--- src/rtl/mem_arbiter.sv ---
// mem_arbiter: serialises two requesters onto one single-port synchronous memory.
// Optional MEM_ARB_RR_EN selects round-robin contention; undefined gives fixed port-0 priority.
module mem_arbiter #(
  parameter int AW = 5,
  parameter int DW = 8
) (
  input  logic          clk,
  input  logic          rst,
  input  logic          req0,
  input  logic          we0,
  input  logic [AW-1:0] addr0,
  input  logic [DW-1:0] wdata0,
  output logic          gnt0,
  output logic          rvalid0,
  input  logic          req1,
  input  logic          we1,
  input  logic [AW-1:0] addr1,
  input  logic [DW-1:0] wdata1,
  output logic          gnt1,
  output logic          rvalid1,
  output logic [DW-1:0] rdata,
  output logic          busy,
  output logic          mem_en,
  output logic          mem_we,
  output logic [AW-1:0] mem_addr,
  output logic [DW-1:0] mem_din,
  input  logic [DW-1:0] mem_dout
);

  typedef enum logic {IDLE = 1'b0, ISSUE = 1'b1} state_e;

  state_e        state_q, state_d;
  logic          mem_en_q, mem_en_d;
  logic          mem_we_q, mem_we_d;
  logic [AW-1:0] mem_addr_q, mem_addr_d;
  logic [DW-1:0] mem_din_q, mem_din_d;
  logic          gnt0_q, gnt0_d;
  logic          gnt1_q, gnt1_d;
  logic          busy_q, busy_d;
  logic          rvalid0_q, rvalid0_d;
  logic          rvalid1_q, rvalid1_d;
  logic          pick1;

`ifdef MEM_ARB_RR_EN
  // 1 = port 1 wins the next contention; flips to the other port on every grant.
  logic          prio_q, prio_d;
  assign pick1 = req1 & (~req0 | prio_q);
`else
  assign pick1 = req1 & ~req0;
`endif

  always_comb begin
    state_d    = state_q;
    mem_en_d   = 1'b0;
    mem_we_d   = 1'b0;
    mem_addr_d = mem_addr_q;
    mem_din_d  = mem_din_q;
    gnt0_d     = 1'b0;
    gnt1_d     = 1'b0;
    busy_d     = 1'b0;
    rvalid0_d  = 1'b0;
    rvalid1_d  = 1'b0;
`ifdef MEM_ARB_RR_EN
    prio_d     = prio_q;
`endif
    case (state_q)
      IDLE: begin
        if (req0 | req1) begin
          state_d    = ISSUE;
          mem_en_d   = 1'b1;
          mem_we_d   = pick1 ? we1 : we0;
          mem_addr_d = pick1 ? addr1 : addr0;
          mem_din_d  = pick1 ? wdata1 : wdata0;
          gnt0_d     = ~pick1;
          gnt1_d     = pick1;
          busy_d     = 1'b1;
`ifdef MEM_ARB_RR_EN
          prio_d     = ~pick1;
`endif
        end
      end
      ISSUE: begin
        // gnt1_q identifies the winner of the access the memory samples this cycle.
        state_d   = IDLE;
        rvalid0_d = ~mem_we_q & gnt0_q;
        rvalid1_d = ~mem_we_q & gnt1_q;
      end
      default: state_d = IDLE;
    endcase
  end

  always_ff @(posedge clk) begin
    if (rst) begin
      state_q    <= IDLE;
      mem_en_q   <= 1'b0;
      mem_we_q   <= 1'b0;
      mem_addr_q <= '0;
      mem_din_q  <= '0;
      gnt0_q     <= 1'b0;
      gnt1_q     <= 1'b0;
      busy_q     <= 1'b0;
      rvalid0_q  <= 1'b0;
      rvalid1_q  <= 1'b0;
`ifdef MEM_ARB_RR_EN
      prio_q     <= 1'b0;
`endif
    end else begin
      state_q    <= state_d;
      mem_en_q   <= mem_en_d;
      mem_we_q   <= mem_we_d;
      mem_addr_q <= mem_addr_d;
      mem_din_q  <= mem_din_d;
      gnt0_q     <= gnt0_d;
      gnt1_q     <= gnt1_d;
      busy_q     <= busy_d;
      rvalid0_q  <= rvalid0_d;
      rvalid1_q  <= rvalid1_d;
`ifdef MEM_ARB_RR_EN
      prio_q     <= prio_d;
`endif
    end
  end

  assign gnt0     = gnt0_q;
  assign gnt1     = gnt1_q;
  assign rvalid0  = rvalid0_q;
  assign rvalid1  = rvalid1_q;
  assign busy     = busy_q;
  assign mem_en   = mem_en_q;
  assign mem_we   = mem_we_q;
  assign mem_addr = mem_addr_q;
  assign mem_din  = mem_din_q;
  assign rdata    = mem_dout;

endmodule

--- config.mk ---
export PLATFORM = asap7
export DESIGN_NAME = mem_arbiter
export DESIGN_NICKNAME = d
export VERILOG_FILES = /design/src/rtl/mem_arbiter.sv
export SDC_FILE = /design/constraint.sdc
export NUM_CORES = 1
export LEC_CHECK = 0
export ABC_CLOCK_PERIOD_IN_PS = 460
export BUFFER_PORTS_ARGS = -buffer_cell BUFx2_ASAP7_75t_R
export CAP_MARGIN = 5
export CORE_MARGIN = 1.5
export CORE_UTILIZATION = 40
export CORNER = TC
export CTS_CLUSTER_DIAMETER = 20
export DETAILED_ROUTE_END_ITERATION = 16
export PLACE_DENSITY = 0.72
export REMOVE_ABC_BUFFERS = 1
export SLEW_MARGIN = 20
export SYNTH_ARGS = -nofsm -noshare
export SYNTH_HDL_FRONTEND = slang
export SYNTH_SLANG_ARGS = --single-unit
--- constraint.sdc ---
# times in ps, capacitances in fF
create_clock -name clk -period 460 [get_ports clk]
set_input_delay 69 -clock clk [delete_from_list [all_inputs] [get_ports clk]]
set_output_delay 69 -clock clk [all_outputs]
set_load 5 [all_outputs]
--- asap7_excerpts/config.mk ---
# Some lines of asap7/config.mk
# A value set with ?= is a default, which the design's own settings replace.
export DONT_USE_CELLS          = *x1p*_ASAP7* *xp*_ASAP7*
export DONT_USE_CELLS          += SDF* ICG*
export IO_PLACER_H             ?= M4
export IO_PLACER_V             ?= M5
export PLACE_DENSITY ?= 0.60
export MIN_ROUTING_LAYER       ?= M2
export MIN_CLK_ROUTING_LAYER   ?= M4
export MAX_ROUTING_LAYER       ?= M7
--- asap7_excerpts/tech.lef ---
# Some lines of asap7/lef/asap7_tech_1x_201209.lef
LAYER M1
  TYPE ROUTING ;
  DIRECTION VERTICAL ;
  PITCH 0.036 ;
  WIDTH 0.018 ;
END M1
LAYER M2
  TYPE ROUTING ;
  DIRECTION HORIZONTAL ;
  WIDTH 0.018 ;
  PITCH 0.045 0.036 ;
END M2
LAYER M3
  TYPE ROUTING ;
  DIRECTION VERTICAL ;
  PITCH 0.036 ;
  WIDTH 0.018 ;
END M3
LAYER M4
  TYPE ROUTING ;
  DIRECTION HORIZONTAL ;
  PITCH 0.048 ;
  WIDTH 0.024 ;
END M4
LAYER M5
  TYPE ROUTING ;
  DIRECTION VERTICAL ;
  PITCH 0.048 ;
  WIDTH 0.024 ;
END M5
LAYER M6
  TYPE ROUTING ;
  DIRECTION HORIZONTAL ;
  PITCH 0.064 ;
  WIDTH 0.032 ;
END M6
LAYER M7
  TYPE ROUTING ;
  DIRECTION VERTICAL ;
  PITCH 0.064 ;
  WIDTH 0.032 ;
  TYPE ROUTING ;
  DIRECTION VERTICAL ;
END M7
# Some lines of asap7/lef/asap7sc7p5t_28_R_1x_220121a.lef
SITE asap7sc7p5t
  CLASS CORE ;
  SIZE 0.054 BY 0.270 ;
END asap7sc7p5t
--- asap7_excerpts/setRC.tcl ---
# Some lines of asap7/setRC.tcl
# kohm/um and fF/um, for estimates until the routed wires are extracted.
set_layer_rc -layer M2 -resistance 4.62311E-02 -capacitance 1.84542E-01
set_layer_rc -layer M3 -resistance 3.63251E-02 -capacitance 1.53955E-01
set_layer_rc -layer M4 -resistance 2.03083E-02 -capacitance 1.89434E-01
set_layer_rc -layer M5 -resistance 1.93005E-02 -capacitance 1.71593E-01
set_layer_rc -layer M6 -resistance 1.18619E-02 -capacitance 1.76146E-01
set_layer_rc -layer M7 -resistance 1.25311E-02 -capacitance 1.47030E-01
set_wire_rc -signal -resistance 3.23151E-02 -capacitance 1.73323E-01
set_wire_rc -clock -resistance 5.13971E-02 -capacitance 1.44549E-01
--- asap7_excerpts/cells.lib ---
/* Excerpt of the cell library that the flow read, with its values unchanged. Cells: for some kinds
   of gate, the type with the most instances after synthesis (run 1). Some cells of the worst setup
   path after synthesis (run 1) are included. Some of that path's arcs have their delay table, with
   only the index points near the path's slews and loads. Further tables are examples, with their
   first few index points only. Units and nominal conditions, the same in each file, are given once.
   Everything else is left out. */
/* asap7/lib/NLDM/asap7sc7p5t_INVBUF_RVT_TT_nldm_220122.lib.gz */
library (asap7sc7p5t_INVBUF_RVT_TT_nldm_211120) {
  delay_model : table_lookup;
  capacitive_load_unit (1,ff);
  leakage_power_unit : "1pW";
  time_unit : "1ps";
  voltage_unit : "1V";
  nom_temperature : 25;
  nom_voltage : 0.7;
  operating_conditions (PVT_0P7V_25C) {
    process : 1;
    temperature : 25;
    voltage : 0.7;
  }
  lu_table_template (delay_template_7x7_x1) {
    variable_1 : input_net_transition;
    variable_2 : total_output_net_capacitance;
  }
  cell (BUFx2_ASAP7_75t_R) {
    area : 0.0729;
    leakage_power () {
      value : 136.426;
    }
    pin (Y) {
      direction : output;
      function : "A";
      max_capacitance : 92.16;
    }
    pin (A) {
      direction : input;
      capacitance : 0.534279;
    }
  }
  cell (BUFx4f_ASAP7_75t_R) {
    area : 0.11664;
    pin (Y) {
      direction : output;
      function : "A";
      max_capacitance : 184.32;
      timing () {
        related_pin : "A";
        timing_sense : positive_unate;
        timing_type : combinational;
        cell_rise (delay_template_7x7_x1) {
          index_1 ("80, 160");
          index_2 ("5.76, 11.52");
          values ( \
            "37.0291, 43.1207", \
            "46.5613, 52.7835" \
          );
        }
      }
    }
    pin (A) {
      direction : input;
      capacitance : 1.00419;
    }
  }
  cell (BUFx6f_ASAP7_75t_R) {
    area : 0.1458;
    pin (Y) {
      direction : output;
      function : "A";
      max_capacitance : 184.32;
      timing () {
        related_pin : "A";
        timing_sense : positive_unate;
        timing_type : combinational;
        cell_fall (delay_template_7x7_x1) {
          index_1 ("5, 10, 20");
          index_2 ("2.88, 5.76");
          values ( \
            "15.8558, 18.1043", \
            "17.6858, 19.9362", \
            "21.2604, 23.4789" \
          );
        }
      }
    }
    pin (A) {
      direction : input;
      capacitance : 1.20287;
    }
  }
  cell (INVx1_ASAP7_75t_R) {
    area : 0.04374;
    leakage_power () {
      value : 51.1588;
    }
    pin (Y) {
      direction : output;
      function : "!A";
      max_capacitance : 46.08;
    }
    pin (A) {
      direction : input;
      capacitance : 0.619928;
    }
  }
}
/* asap7/lib/NLDM/asap7sc7p5t_OA_RVT_TT_nldm_211120.lib.gz */
library (asap7sc7p5t_OA_RVT_TT_nldm_211120) {
  lu_table_template (delay_template_7x7_x1) {
    variable_1 : input_net_transition;
    variable_2 : total_output_net_capacitance;
  }
  power_lut_template (power_template_7x7_x1) {
    variable_1 : input_transition_time;
    variable_2 : total_output_net_capacitance;
  }
  cell (OA21x2_ASAP7_75t_R) {
    area : 0.10206;
    leakage_power () {
      value : 177.822;
    }
    pin (Y) {
      direction : output;
      function : "(A1 * B) + (A2 * B)";
      max_capacitance : 92.16;
      internal_power () {
        related_pin : "B";
        when : "(!A1 * A2)";
        rise_power (power_template_7x7_x1) {
          index_1 ("5, 10");
          index_2 ("1.44, 2.88, 5.76");
          values ( \
            "0.171632, 0.179926, 0.188341", \
            "0.167973, 0.176017, 0.184647" \
          );
        }
      }
    }
    pin (A1) {
      direction : input;
      capacitance : 0.554684;
    }
    pin (A2) {
      direction : input;
      capacitance : 0.584891;
    }
    pin (B) {
      direction : input;
      capacitance : 0.572654;
    }
  }
  cell (OA31x2_ASAP7_75t_R) {
    area : 0.2187;
    pin (Y) {
      direction : output;
      function : "(A1 * B1) + (A2 * B1) + (A3 * B1)";
      max_capacitance : 92.16;
      timing () {
        related_pin : "A1";
        timing_sense : positive_unate;
        timing_type : combinational;
        cell_rise (delay_template_7x7_x1) {
          index_1 ("20, 40, 80");
          index_2 ("1.44, 2.88");
          values ( \
            "32.2112, 36.2225", \
            "38.744, 42.7384", \
            "48.8589, 52.9174" \
          );
        }
      }
    }
    pin (A1) {
      direction : input;
      capacitance : 0.881756;
    }
    pin (A2) {
      direction : input;
      capacitance : 0.886317;
    }
    pin (A3) {
      direction : input;
      capacitance : 1.06364;
    }
    pin (B1) {
      direction : input;
      capacitance : 0.5018;
    }
  }
  cell (OAI21x1_ASAP7_75t_R) {
    area : 0.11664;
    pin (Y) {
      direction : output;
      function : "(!A1 * !A2) + (!B)";
      max_capacitance : 46.08;
      timing () {
        related_pin : "A1";
        timing_sense : negative_unate;
        timing_type : combinational;
        cell_rise (delay_template_7x7_x1) {
          index_1 ("5, 10, 20");
          index_2 ("5.76, 11.52, 23.04");
          values ( \
            "30.0249, 52.3277, 96.8692", \
            "31.5702, 53.9106, 98.4307", \
            "34.8714, 57.1136, 101.681" \
          );
        }
      }
    }
    pin (A1) {
      direction : input;
      capacitance : 1.1124;
    }
    pin (A2) {
      direction : input;
      capacitance : 0.952497;
    }
    pin (B) {
      direction : input;
      capacitance : 1.25069;
    }
  }
}
/* asap7/lib/NLDM/asap7sc7p5t_SEQ_RVT_TT_nldm_220123.lib */
library (asap7sc7p5t_SEQ_RVT_TT_nldm_220123) {
  power_lut_template (passive_power_template_7x1) {
    variable_1 : input_transition_time;
  }
  cell (DFFHQNx1_ASAP7_75t_R) {
    area : 0.2916;
    leakage_power () {
      value : 229.737;
    }
    pin (QN) {
      direction : output;
      function : "IQN";
      max_capacitance : 46.08;
    }
    pin (CLK) {
      direction : input;
      capacitance : 0.474736;
      internal_power () {
        when : "(!D * !QN)";
        fall_power (passive_power_template_7x1) {
          index_1 ("5, 10, 20");
          values ( \
            "0.573837, 0.570405, 0.564506" \
          );
        }
      }
    }
    pin (D) {
      direction : input;
      capacitance : 0.558822;
    }
    ff (IQN,IQNN) {
      clocked_on : "CLK";
      next_state : "!D";
    }
  }
}
/* asap7/lib/NLDM/asap7sc7p5t_SIMPLE_RVT_TT_nldm_211120.lib.gz */
library (asap7sc7p5t_SIMPLE_RVT_TT_nldm_211120) {
  cell (AND3x1_ASAP7_75t_R) {
    area : 0.08748;
    leakage_power () {
      value : 100.76;
    }
    pin (Y) {
      direction : output;
      function : "(A * B * C)";
      max_capacitance : 46.08;
    }
    pin (A) {
      direction : input;
      capacitance : 0.589755;
    }
    pin (B) {
      direction : input;
      capacitance : 0.553015;
    }
    pin (C) {
      direction : input;
      capacitance : 0.55229;
    }
  }
}
Yosys cells after proc, flatten, opt, wreduce, memory -nomap -nowiden
Index checks and enable logic that the tools add are counted.

Bits in registers: 20. Output and inout port bits: 28. Memory bits (read-only): 0. Logic and storage cells: 27. Input port bits: 40. Memories: 0. RAM bits: 0. Bits in latches: 0.

$lt $le $gt $ge: 0. Reductions and logical operators: 4. Div/mod/pow operators: 0. Eq/ne operators: 0. Bitwise operators: 9. Shift-type cells: 0. Add/subtract/negate cells: 0. Multiply operators: 0. Mux-type cells: 5.

Operators by type and width (number): 8-bit 2-to-1 mux (1); 5-bit 2-to-1 mux (1); 1-bit inverter (5); 2-bit OR reduction (2); 1-bit AND (3); 3-bit OR reduction (1); 1-bit 2-to-1 mux (2); 1-bit one-hot mux with 2 select lines (1); 2-bit AND reduction (1); 1-bit OR (1).

Logic depth before layout (Yosys ltp)
Gate-level depths: netlist (run 1).

Depth in word-level cells: 3. Mapped depth: 5.

Worst setup path after synthesis (run 1)
Ideal clock, no wire load.

Path kind: input to register. Start point: input port req1. End point: register mem_addr_q[1], in the netlist mem_addr[1]. Required time: 440.1 ps. Slack: 234.0 ps. Path buffers: 2. Data arrival time: 206.1 ps. Stages: 4. Cells stage by stage: BUFx6f OAI21x1 BUFx4f OA31x2.

Cells in the longest elaborated chain, start to end: 2. Elaborated cells between the ends (all ways): 4.

RTL lines: start, declared (line 15) `input logic req1,`; 1-bit AND or 1-bit OR (tied branches) (line 49, 68); 5-bit 2-to-1 mux or 2-bit AND reduction (tied branches); end signal, assigned (line 111) `mem_addr_q <= mem_addr_d;`; end, declared (line 35) `logic [AW-1:0] mem_addr_q, mem_addr_d;`.

Several ways; a longest one is shown, not always the timed one. A chain may end at the register's enable or synchronous reset.

Final worst setup path (run 1)
Start point: input port req1. End point: register mem_din_q[0], in the netlist mem_din[0].

Cells in the longest elaborated chain, start to end: 2. Elaborated cells between the ends (all ways): 4.

RTL lines: 1-bit AND or 1-bit OR (tied branches) (line 49, 68); 8-bit 2-to-1 mux or 2-bit AND reduction (tied branches); end signal, assigned (line 112) `mem_din_q <= mem_din_d;`; end, declared (line 36) `logic [DW-1:0] mem_din_q, mem_din_d;`.

Several ways; a longest one is shown, not always the timed one.

Cells and area after synthesis (run 1), for the excerpt's cell types
Instances and area: INVx1 (number 21, area 0.919 µm²); DFFHQNx1 (number 19, area 5.540 µm²); OA21x2 (number 16, area 1.633 µm²); AND3x1 (number 15, area 1.312 µm²); BUFx2 (number 14, area 1.021 µm²); OA31x2 (number 13, area 2.843 µm²); BUFx6f (number 3, area 0.437 µm²); BUFx4f (number 1, area 0.117 µm²); OAI21x1 (number 1, area 0.117 µm²); other types (5) (number 18, area 2.027 µm²); all cells (number 121, area 15.965 µm²).

Worst setup path after synthesis (run 1), arc by arc
Ideal clock, no wire load.

Path kind: input to register. Arrival at the input port: 69.0 ps.

Arcs: BUFx6f (pins A->Y, edges fall->fall, input slew 0.0 ps, fanout 8, load capacitance 5.20 fF, cell delay 15.8 ps, arrival at the output 84.8 ps); OAI21x1 (pins A1->Y, edges fall->rise, input slew 10.6 ps, fanout 9, load capacitance 10.04 fF, cell delay 48.4 ps, arrival at the output 133.2 ps); BUFx4f (pins A->Y, edges rise->rise, input slew 92.3 ps, fanout 10, load capacitance 8.66 fF, cell delay 41.6 ps, arrival at the output 174.7 ps); OA31x2 (pins A1->Y, edges rise->rise, input slew 25.0 ps, fanout 1, load capacitance 0.56 fF, cell delay 31.4 ps, arrival at the output 206.1 ps).

Data arrival time: 206.1 ps. Required time: 440.1 ps. Slack: 234.0 ps.

==> results.md, run 1 <==
| Step | Quantity | This run |
| --- | --- | --- |
| timing | Final worst hold slack | 53.1 ps |
| floorplan | Site row count | 22 |
| synthesis | Gate count of the mapped netlist | 121 |
| timing | Setup TNS after final layout | 0 ps |
| setup path | Startpoint types | input port |
| clocking | Post-CTS setup buffers | 0 |
| cells and area | Commonest non-fill, non-tap cells in the layout | BUFx2 (55), INVx1 (21), DFFHQNx1 (19) |
| clocking | H-tree depth reported by CTS | 1 |
| placement | Post-DP HPWL | 266 um |
| route | Number of vias after detailed routing | 1153 |
| synthesis | Number of library cell types mapped by synthesis | 14 |
| synthesis | Cell area after synthesis | 16.0 um2 |
| route | Post-detailed-route count of antenna-violating nets | 0 |
| timing | Tightest Pin Transition | 146 ps |
| global routing | Total congestion overflow after global routing | 0 |
| clocking | Post-cts gate resize count | 0 |
| power and ir drop | Total Power Consumption | 117 uW |
| global routing | Maximum number of pins on one net before global-route repair | 18 |
| route | Post-detailed-route DRC marker count | 0 |
| power and ir drop | Reg power frac | 48.3% |
| clocking | Clock transition time at the flip-flop clock pins of the worst setup and hold paths | 31 ps |
| floorplan | Total die area | 86.8 um2 |
| setup path | Critical path arrival | 287 ps |
| setup path | CP cell instances | BUFx2, OAI21x1, BUFx3, OA31x2 |
| timing | Portion of the clock cycle consumed by the worst path in the final layout | 55.0% |
| synthesis | Count of state elements after synthesis | 19 |
| clocking | Total clock buffers created by CTS | 3 |
| setup path | Required @ worst endpoint | 494 ps |
| setup path | Critical path's top delay family | compound AO/OA/AOI/OAI gates |
| cells and area | Area grow syn2layout | 23.2% |
| global routing | First-pass GRT wire length | 536 um |
| placement | Buffers on Ports | 51 |
| setup path | Crit path kind | input port to flop |
| synthesis | Yosys warns | 1 |
| cells and area | Final net count | 199 |
| power and ir drop | Pwr dens | 5950 nW/um2 |
| setup path | CP endpoint kind | flop |
| flow run | MaxCap Viol Count | 0 |
| timing | Fin. Hold Viols | 0 |
| route | Final routed wire length divided by cell count | 1.61 um |
| floorplan | Die extent in y | 9.32 um |
| timing | Post-route minimum period | 253 ps |
| timing | Final max-slew violation count | 0 |
| route | Total length of routed wires | 325 um |
| power and ir drop | NetSw | 38.0 uW |
| route | Vias per inst | 5.71 |
| timing | Clock Skews | 4.16 ps |
| global routing | Via count of the first global-routing pass | 1144 |
| clocking | Number of buffers between clock root and the deepest sink | 2 |
| placement | Weighted congestion reported at the end of routability-driven placement | 0.504 |
| setup path | Number of buffers and inverters on the critical path | 2 |
| route | Initial DRC Count | 52 |
| cells and area | Proportion of layout cells with a drive suffix above 1 | 54.4% |
| hold path | Type of the worst min-delay path | flop to flop |
| cells and area | ANT cells | 0 |
| timing | Total setup violations reported at the end of the flow | 0 |
| setup path | Cell with the largest stage delay on the worst path | OAI21x1 |
| floorplan | Starting density of the core | 42.9% |
| power and ir drop | Clock share of power | 20.0% |
| power and ir drop | Share of total power consumed by net switching | 32.5% |
| clocking | TritonCTS Sinks | 19 |
| global routing | Gr usage total | 4.70% |
| synthesis | Sequential cell area fraction in the yosys report | 34.7% |
| clocking | Clock insertion delay at the later pin of the skew report | 45 ps |
| power and ir drop | Static leakage | 0.0148 uW |
| floorplan | Width of the die | 9.32 um |
| timing | Achievable frequency | 3.95 GHz |
| clocking | Clock tree root buffer cell | BUFx2 |
| power and ir drop | Comb power frac | 31.7% |
| power and ir drop | Worst IR drop on VDD | 1.63 mV |
| timing | Setup repair after global routing missed its margin | no |
| route | Number of search-and-repair iterations in the first detailed-routing pass | 2 |
| synthesis | Per-instance average area after synthesis | 0.132 um2 |
| timing | Headroom to the max-slew limit | 54.3% |
| floorplan | Boundary Pins | 68 |
| power and ir drop | Internal power consumption | 79.0 uW |
| clocking | CTS tree | built |
| floorplan | Core region area | 37.2 um2 |
| cells and area | Most common cell after layout, fill and taps aside | BUFx2 |
| setup path | Largest stage delay, worst path | 79 ps |
| outcome | Status | complete, no violations |
| setup path | Critical path fanouts, max | 17 |
| clocking | Quantity of hold-fixing buffers added after cts | 0 |
-- metrics by stage --
step | setup slack, ps | cells | instance area, um2 | utilization [%]
after detailed placement | 152 | 198 | 19.4 | 52.1
final | 207 | 202 | 19.7 | 52.9
after CTS | 206 | 202 | 19.7 | 52.9
after floorplan | 196 | 102 | 14.3 | -
after global placement | 157 | 198 | 19.4 | 52.1
after global routing | 197 | 202 | 19.7 | 52.9
-- state kept, by name, indices dropped and copies added (netlist names) --
name,count
mem_we,1
rvalid1,1
mem_addr,5
gnt1,1
mem_din,8
rvalid0,1
state_q,1
gnt0,1
-- worst register-to-register path: cells and delay by family (launching register included) --
kind	cells	stage delay, ps
buffers and inverters	1	59
flip-flops	1	68
AND/OR/NAND/NOR	2	47
AO/OA/AOI/OAI	1	59
-- metal layers --
metal  GRT usage [%]  wire length, um  up-vias
M1                 -                -      468
M2              9.04              116      571
M3              8.38              134       70
M4              3.40               45       36
M5              2.03               26        8
M6             0.722                3        0
M7                 0                0        -
-- synthesized netlist by cell type (all sizes together) --
library cell	n	area share [%]
BUF	19	11
NOR2	3	2.0
INV	21	5.8
AOI21	13	9.5
OAI21	1	0.73
AND3	15	8.2
DFFHQN	19	35
OA31	13	18
OR3	1	0.55
OA21	16	10
-- final cells by class --
cell class / count / area, um2
Fill cell: 190 / 17.5
Sequential cell: 19 / 5.54
Tap cell: 44 / 1.28
Clock buffer: 4 / 0.292
Inverter: 21 / 0.919
Timing Repair Buffer: 52 / 3.81
Multi-Input combinational cell: 62 / 7.83
-- power groups by stage --
stage	clock (uW)	sequential (uW)	combinational, uW
final	23.4	56.5	37.1
after global routing	25.0	56.8	38.8
after CTS	23.6	56.6	37.5
after detailed placement	0	58.6	37.4
after global placement	0	58.6	37.0
after floorplan	0	58.2	24.4
-- kinds of logic (layout without fill, tap and decap cells) --
| family | Yosys count | after routing | share of synthesized area (%) |
|---|---|---|---|
| buf+inv | 40 | 77 | 16.3 |
| simple gates | 19 | 19 | 10.8 |
| compound gates | 43 | 43 | 38.3 |
| flops | 19 | 19 | 34.7 |
-- final timing paths --
check / startpoint / to / slack [ps] / cells after the start
max: req1 / mem_din[0] / 207 / 4
min: gnt0 / rvalid0 / 53 / 1
max reg2reg: state_q / gnt1 / 215 / 4
min reg2reg: gnt0 / rvalid0 / 53 / 1
Power figures use the tool's default switching activity.
==> inputs of run 2 (changes only) <==
--- a/config.mk
+++ b/config.mk
@@ -5,7 +5,7 @@
 export SDC_FILE = /design/constraint.sdc
 export NUM_CORES = 1
 export LEC_CHECK = 0
-export ABC_CLOCK_PERIOD_IN_PS = 460
+export ABC_CLOCK_PERIOD_IN_PS = 210
 export BUFFER_PORTS_ARGS = -buffer_cell BUFx2_ASAP7_75t_R
 export CAP_MARGIN = 5
 export CORE_MARGIN = 1.5
@@ -13,7 +13,7 @@
 export CORNER = TC
 export CTS_CLUSTER_DIAMETER = 20
 export DETAILED_ROUTE_END_ITERATION = 16
-export PLACE_DENSITY = 0.72
+export PLACE_DENSITY = 0.75
 export REMOVE_ABC_BUFFERS = 1
 export SLEW_MARGIN = 20
 export SYNTH_ARGS = -nofsm -noshare
==> constraint.sdc (replaced) <==
# times in ps, capacitances in fF
create_clock -name clk -period 210 [get_ports clk]
set_input_delay 31.5 -clock clk [delete_from_list [all_inputs] [get_ports clk]]
set_output_delay 31.5 -clock clk [all_outputs]
set_load 5 [all_outputs]
==> run 2 against run 1 <==
Against the previous run: register-to-register slack worse by 200 ps; cell count increased by 5.9%; first-iteration DRC count decreased by 83%; routed wire length grew 8.9%; worst setup slack worse by 200 ps; worst hold slack lost 37 ps; global-route usage is 0.25 points higher; critical endpoint is now busy; largest cell class unchanged; non-clock buffer count rose by 12; critical path depth shrank 1; sequential share of layout area down 2.0 points; sequential power rose by 120%.
==> results.md, run 2 (same netlist as run 1, synthesis figures left out) <==
| Step | Quantity | This run |
| --- | --- | --- |
| setup path | CP endpoint kind | output pin |
| clocking | Clock insertion delay at the later pin of the skew report | 47 ps |
| route | Post-detailed-route count of antenna-violating nets | 0 |
| route | Number of vias after detailed routing | 1236 |
| global routing | GR Layer Usage M4 | 3.77% |
| timing | Final max-slew violation count | 0 |
| power and ir drop | Comb power frac | 28.7% |
| global routing | Gr usage total | 4.95% |
| setup path | Critical path's top delay family | flip-flops |
| cells and area | Final net count | 211 |
| setup path | Critical path depth in cells | 3 |
| setup path | Crit path kind | flop to output pin |
| power and ir drop | Pwr dens | 14700 nW/um2 |
| cells and area | Proportion of layout cells with a drive suffix above 1 | 58.2% |
| floorplan | Total die area | 86.8 um2 |
| power and ir drop | Clock share of power | 31.5% |
| power and ir drop | Reg power frac | 39.8% |
| clocking | H-tree depth reported by CTS | 1 |
| global routing | M3 usage in global routing | 8.88% |
| timing | Portion of the clock cycle consumed by the worst path in the final layout | 94.5% |
| power and ir drop | Total Power Consumption | 311 uW |
| clocking | Quantity of hold-fixing buffers added after cts | 0 |
| timing | Setup TNS after final layout | 0 ps |
| clocking | CTS tree | built |
| global routing | Total congestion overflow after global routing | 0 |
| setup path | Critical path arrival | 167 ps |
| route | Initial DRC Count | 9 |
| cells and area | Max FFs per register | 8 |
| hold path | Hold depth | 3 |
| timing | Headroom to the max-slew limit | 69.5% |
| clocking | Clock tree root buffer cell | BUFx2 |
| setup path | Critical register-to-register path startpoint | state_q |
| cells and area | Commonest non-fill, non-tap cells in the layout | BUFx2 (52), INVx1 (20), DFFHQNx1 (19) |
| clocking | Clock transition time at the flip-flop clock pins of the worst setup and hold paths | 35 ps |
| clocking | Total clock buffers created by CTS | 3 |
| power and ir drop | Share of total power consumed by net switching | 28.7% |
| clocking | Number of buffers between clock root and the deepest sink | 2 |
| outcome | Status | complete, no violations |
| setup path | Cell with the largest stage delay on the worst path | DFFHQNx1 |
| timing | Clock Skews | 3.60 ps |
| placement | Weighted congestion reported at the end of routability-driven placement | 0.500 |
| setup path | Startpoint types | flop |
| hold path | Hold path start | we0 |
| route | Vias per inst | 5.78 |
| setup path | Number of buffers and inverters on the critical path | 3 |
| timing | Achievable frequency | 5.04 GHz |
| floorplan | Boundary Pins | 68 |
| cells and area | Area grow syn2layout | 32.7% |
| hold path | Type of the worst min-delay path | input port to flop |
| setup path | FF-to-FF path depth | 5 |
| timing | Setup repair after global routing missed its margin | no |
| global routing | Maximum number of pins on one net before global-route repair | 18 |
| global routing | Via count of the first global-routing pass | 1262 |
| placement | Post-DP HPWL | 296 um |
| timing | Fin. Hold Viols | 0 |
| placement | Buffers on Ports | 51 |
| route | Post-detailed-route DRC marker count | 0 |
| setup path | R2R Path End | mem_din[5] |
| setup path | Cell repeated most along the worst path | BUFx3 |
| cells and area | ANT cells | 0 |
| floorplan | Starting density of the core | 42.9% |
| clocking | Post-CTS setup buffers | 0 |
| power and ir drop | Internal power consumption | 221 uW |
| hold path | Capture endpoint of the worst hold path | mem_we |
| setup path | Required @ worst endpoint | 179 ps |
| timing | Total setup violations reported at the end of the flow | 0 |
| route | Final routed wire length divided by cell count | 1.65 um |
| setup path | CP cell instances | BUFx3, INVx2, BUFx3 |
| power and ir drop | Static leakage | 0.0169 uW |
| global routing | Global route hottest layer | M2 |
| floorplan | Width of the die | 9.32 um |
| floorplan | Core region area | 37.2 um2 |
| global routing | GR Layer Usage M2 | 8.89% |
| route | Number of search-and-repair iterations in the first detailed-routing pass | 2 |
| route | Total length of routed wires | 354 um |
| timing | Post-route minimum period | 199 ps |
| flow run | MaxCap Viol Count | 0 |
| floorplan | Die extent in y | 9.32 um |
| power and ir drop | NetSw | 89.2 uW |
| power and ir drop | Worst IR drop on VDD | 6.56 mV |
| clocking | TritonCTS Sinks | 19 |
| global routing | First-pass GRT wire length | 558 um |
| setup path | Critical path fanouts, max | 2 |
| timing | Tightest Pin Transition | 97.8 ps |
| setup path | R2R setup slack | 16 ps |
| cells and area | Most common cell after layout, fill and taps aside | BUFx2 |
| floorplan | Site row count | 22 |
| setup path | Largest stage delay, worst path | 63 ps |
-- run 2: layout make-up --
class                   instances  area, um2
well taps                      44       1.28
repair buffers                 64       4.94
multi-input cells              62       7.83
fillers                       197       16.0
inverters                      21      0.933
flip-flops and latches         19       5.54
clock buffers                   4      0.656
-- run 2: how the worst max path moves through the flow --
stage	end	start	slack, ps
2_1_floorplan	mem_addr[0]	req0	-17
3_3_place_gp	mem_din[5]	state_q	20
3_5_place_dp	mem_din[2]	state_q	17
4_1_cts	busy	state_q	3
5_1_grt	busy	state_q	3
6_report	busy	state_q	11
-- run 2: per-layer routing --
layer	routed length, um	vias to the layer above
M1	-	492
M2	120	620
M7	0	-
M3	146	79
M4	54	37
M5	29	8
M6	3	0
-- run 2: what timing repair did --
action | in CTS | in global routing
hold endpoints to repair | 0 | 0
setup endpoints to repair | 0 | 2
resized for setup | 0 | 3
-- run 2: tightest hold or removal path: stages --
cell,delay (ps)
BUFx2,15
OA21x2,15
OA21x2,22
-- run 2: stage by stage --
stage / instances / worst slack, ps / utilization [%] / hold slack (ps) / area, um2
floorplan: 102 / -16.8 / - / 30.8 / 14.3
global placement: 210 / 20.2 / 55.1 / 53.3 / 20.5
detailed placement: 210 / 17.1 / 55.1 / 53.7 / 20.5
CTS: 214 / 2.76 / 56.8 / 14.4 / 21.1
global route: 214 / 3.28 / 56.9 / 12.1 / 21.2
finish: 214 / 11.5 / 56.9 / 16.2 / 21.2
-- run 2: power by group through the flow --
stage | clock network [uW] | registers (uW) | logic [uW]
2_1_floorplan | 0 | 128 | 53.3
3_5_place_dp | 0 | 128 | 89.3
5_1_grt | 102 | 124 | 92.8
6_report | 97.8 | 124 | 89.1
3_3_place_gp | 0 | 128 | 88.0
4_1_cts | 99.1 | 124 | 89.4
==> inputs of run 3 (changes only) <==
--- a/config.mk
+++ b/config.mk
@@ -5,6 +5,7 @@
 export SDC_FILE = /design/constraint.sdc
 export NUM_CORES = 1
 export LEC_CHECK = 0
+export ABC_AREA = 1
 export ABC_CLOCK_PERIOD_IN_PS = 210
 export BUFFER_PORTS_ARGS = -buffer_cell BUFx2_ASAP7_75t_R
 export CAP_MARGIN = 5
@@ -13,7 +14,7 @@
 export CORNER = TC
 export CTS_CLUSTER_DIAMETER = 20
 export DETAILED_ROUTE_END_ITERATION = 16
-export PLACE_DENSITY = 0.75
+export PLACE_DENSITY = 0.76
 export REMOVE_ABC_BUFFERS = 1
 export SLEW_MARGIN = 20
 export SYNTH_ARGS = -nofsm -noshare
==> run 3 against run 2 <==
Against the previous run: via count fell by 7.4%; clock power fell by 30%; cell count rose by 1.4%; synthesized area fell by 7.6%; core utilization fell by 1.3 points; global-route usage rose by 0.057 points; die area fell by 5.2%; maximum frequency rose by 1.9%; first-iteration DRC count rose to 2.9 times the previous value; highest routed layer unchanged.
==> results.md, run 3 <==
| Step | Quantity | This run |
| --- | --- | --- |
| synthesis | Complex-gate fraction of the synthesized area | 33.2% |
| cells and area | Post-Layout Inst Area | 20.0 um2 |
| route | Final routed wire length divided by cell count | 1.52 um |
| clocking | TritonCTS Sinks | 19 |
| timing | Tightest Pin Transition | 156 ps |
| route | Post-detailed-route DRC marker count | 0 |
| placement | Buffers on Ports | 51 |
| timing | Post-route minimum period | 195 ps |
| clocking | Clock insertion delay at the later pin of the skew report | 45 ps |
| setup path | Startpoint types | flop |
| synthesis | Number of library cell types mapped by synthesis | 14 |
| timing | Total setup violations reported at the end of the flow | 0 |
| cells and area | ANT cells | 0 |
| clocking | CTS tree | built |
| route | Post-detailed-route count of antenna-violating nets | 0 |
| floorplan | Die extent in y | 9.07 um |
| placement | Placed instance area | 19.0 um2 |
| route | Number of vias after detailed routing | 1145 |
| placement | Weighted congestion reported at the end of routability-driven placement | 0.498 |
| cells and area | Most common cell after layout, fill and taps aside | BUFx2 |
| route | Initial DRC Count | 26 |
| synthesis | Sequential cell area fraction in the yosys report | 37.5% |
| timing | Headroom to the max-slew limit | 51.3% |
| synthesis | Simple-gate share of the synthesized area | 13.0% |
| global routing | Total congestion overflow after global routing | 0 |
| clocking | Clock transition time at the flip-flop clock pins of the worst setup and hold paths | 34 ps |
| floorplan | Total die area | 82.3 um2 |
| global routing | GR Layer Usage M2 | 8.95% |
| clocking | Total clock buffers created by CTS | 3 |
| global routing | GR Layer Usage M4 | 4.11% |
| clocking | Post-CTS setup buffers | 0 |
| global routing | M3 usage in global routing | 8.66% |
| global routing | First-pass GRT wire length | 507 um |
| setup path | Critical path arrival | 163 ps |
| hold path | Type of the worst min-delay path | input port to flop |
| global routing | Via count of the first global-routing pass | 1155 |
| timing | Portion of the clock cycle consumed by the worst path in the final layout | 92.8% |
| clocking | Clock tree root buffer cell | BUFx2 |
| synthesis | Most frequent cells after synthesis | AOI21x1 (28), INVx1 (21), DFFHQNx1 (19), NAND2x1 (16), OAI21x1 (14) |
| floorplan | Site row count | 22 |
| power and ir drop | Pwr dens | 13900 nW/um2 |
| setup path | CP endpoint kind | output pin |
| clocking | Number of buffers between clock root and the deepest sink | 2 |
| setup path | Critical path's top delay family | flip-flops |
| route | Number of search-and-repair iterations in the first detailed-routing pass | 2 |
| synthesis | Per-instance average area after synthesis | 0.123 um2 |
| cells and area | Layout filler cell count | 200 |
| cells and area | Proportion of layout cells with a drive suffix above 1 | 41.0% |
| floorplan | Boundary Pins | 68 |
| synthesis | Post-synthesis share of cell area spent on xor and xnor gates | 0% |
| timing | Setup repair after global routing missed its margin | no |
| route | Total length of routed wires | 330 um |
| timing | Setup TNS after final layout | 0 ps |
| synthesis | Count of state elements after synthesis | 19 |
| setup path | Cell with the largest stage delay on the worst path | DFFHQNx1 |
| clocking | H-tree depth reported by CTS | 1 |
| cells and area | FF+latch area | 5.54 um2 |
| setup path | Critical path fanouts, max | 5 |
| global routing | Gr usage total | 5.01% |
| timing | Clock Skews | 2.51 ps |
| floorplan | Width of the die | 9.07 um |
| timing | Final worst hold slack | 3.24 ps |
| timing | Fin. Hold Viols | 0 |
| synthesis | Leading cell types by total area after synthesis | DFFHQNx1 (38%), AOI21x1 (22%), OAI21x1 (11%) |
| synthesis | Adder and majority cell fraction of the synthesized area | 0% |
| cells and area | Total area of multi-input combinational cells | 6.82 um2 |
| synthesis | Gate count of the mapped netlist | 120 |
| synthesis | Area share of the leading cell type in the synthesized netlist | 37.5% |
| placement | Post-DP HPWL | 274 um |
| synthesis | Cell area after synthesis | 14.8 um2 |
| cells and area | Max FFs per register | 8 |
| setup path | Required @ worst endpoint | 179 ps |
| setup path | Largest stage delay, worst path | 71 ps |
| route | Vias per inst | 5.28 |
| floorplan | Starting density of the core | 41.1% |
| global routing | Maximum number of pins on one net before global-route repair | 17 |
| cells and area | Area grow syn2layout | 35.5% |
| synthesis | Main flop type after synthesis | DFFHQNx1 |
| cells and area | Final net count | 214 |
| global routing | Global route hottest layer | M2 |
| synthesis | Leading cell type by number of instances after synthesis | AOI21x1 |
| setup path | Crit path kind | flop to output pin |
| timing | Achievable frequency | 5.13 GHz |
| synthesis | Fraction of registers with async set or reset after synthesis | 0% |
| floorplan | Core region area | 35.9 um2 |
| timing | Final max-slew violation count | 0 |
| setup path | Number of buffers and inverters on the critical path | 2 |
| flow run | MaxCap Viol Count | 0 |
| outcome | Status | complete, no violations |
| synthesis | Post-synth top area cell | DFFHQNx1 |
| setup path | CP cell instances | INVx4, BUFx2 |
| synthesis | Dominant combinational cell family by area after synthesis | compound AO/OA/AOI/OAI gates |
| power and ir drop | Worst IR drop on VDD | 3.56 mV |
| synthesis | Yosys warns | 1 |
| power and ir drop | Static leakage | 0.0151 uW |
| cells and area | Commonest non-fill, non-tap cells in the layout | BUFx2 (62), AOI21x1 (28), INVx1 (21) |
==> run 3: cell types whose count changed in the layout (fill, tap and decap cells not counted), moves of 10 or more <==
cell / delta
OA21x2: -16
OA31x2: -13
NAND2x1: +16
AND3x1: -15
BUFx2: +10
BUFx3: -12
OAI21x1: +13
AOI21x1: +15
==> run 3: final cells by class <==
cell class	count	area share [%]
clock buffers	4	2.12
repair buffers	63	23.9
inverters	24	5.76
well taps	44	6.42
multi-input cells	63	34.1
flip-flops and latches	19	27.7
==> run 3: what timing repair did <==
action / 4_1_cts / 5_1_grt
resized for setup: 0 / 0
setup endpoints to repair: 0 / 0
hold buffers: 0 / 8
endpoints found under the hold margin: 0 / 6
==> run 3: metal layers <==
layer	share of wire, %	wire length (um)
M7	0	0
M6	0.91	3
M5	9.1	30
M4	16	52
M3	41	135
M2	33	109
==> run 3: worst paths after layout <==
check | slack [ps] | end | depth (start not counted) | startpoint
setup / recovery | 15 | mem_en | 2 | state_q
hold / removal | 3 | mem_din[3] | 3 | wdata0[3]
setup reg to reg | 21 | mem_din[6] | 5 | state_q
hold reg to reg | 58 | rvalid1 | 1 | mem_we
==> run 3: per-stage QoR <==
step	total power, uW	utilization, %	setup WS (ps)	instances
3_3_place_gp	211	52.8	14.8	205
4_1_cts	277	54.0	14.2	209
3_5_place_dp	213	52.8	11.1	205
2_1_floorplan	183	-	-23.8	106
6_report	278	55.6	15.1	217
5_1_grt	288	55.6	7.99	217
==> run 3: report_power, final <==
group	switching (uW)	leakage [uW]	total (uW)	internal [uW]
Clock	33.5	0.000512	68.2	34.7
Sequential	2.92	0.00429	120	117
Combinational	56.5	0.0103	89.5	33.0
==> run 3: cells by family (layout without fill, tap and decap cells) <==
kind of cell | after synthesis | after routing
AO/OA/AOI/OAI | 42 | 42
AND/OR/NAND/NOR | 21 | 21
buffers and inverters | 38 | 91
flip-flops | 19 | 19
==> run 3: worst reg2reg max path: stages (launching register included) <==
cell,delay [ps]
DFFHQNx1,71
INVx4,15
AOI21x1,27
BUFx3,34
OAI21x1,15
AOI21x1,16
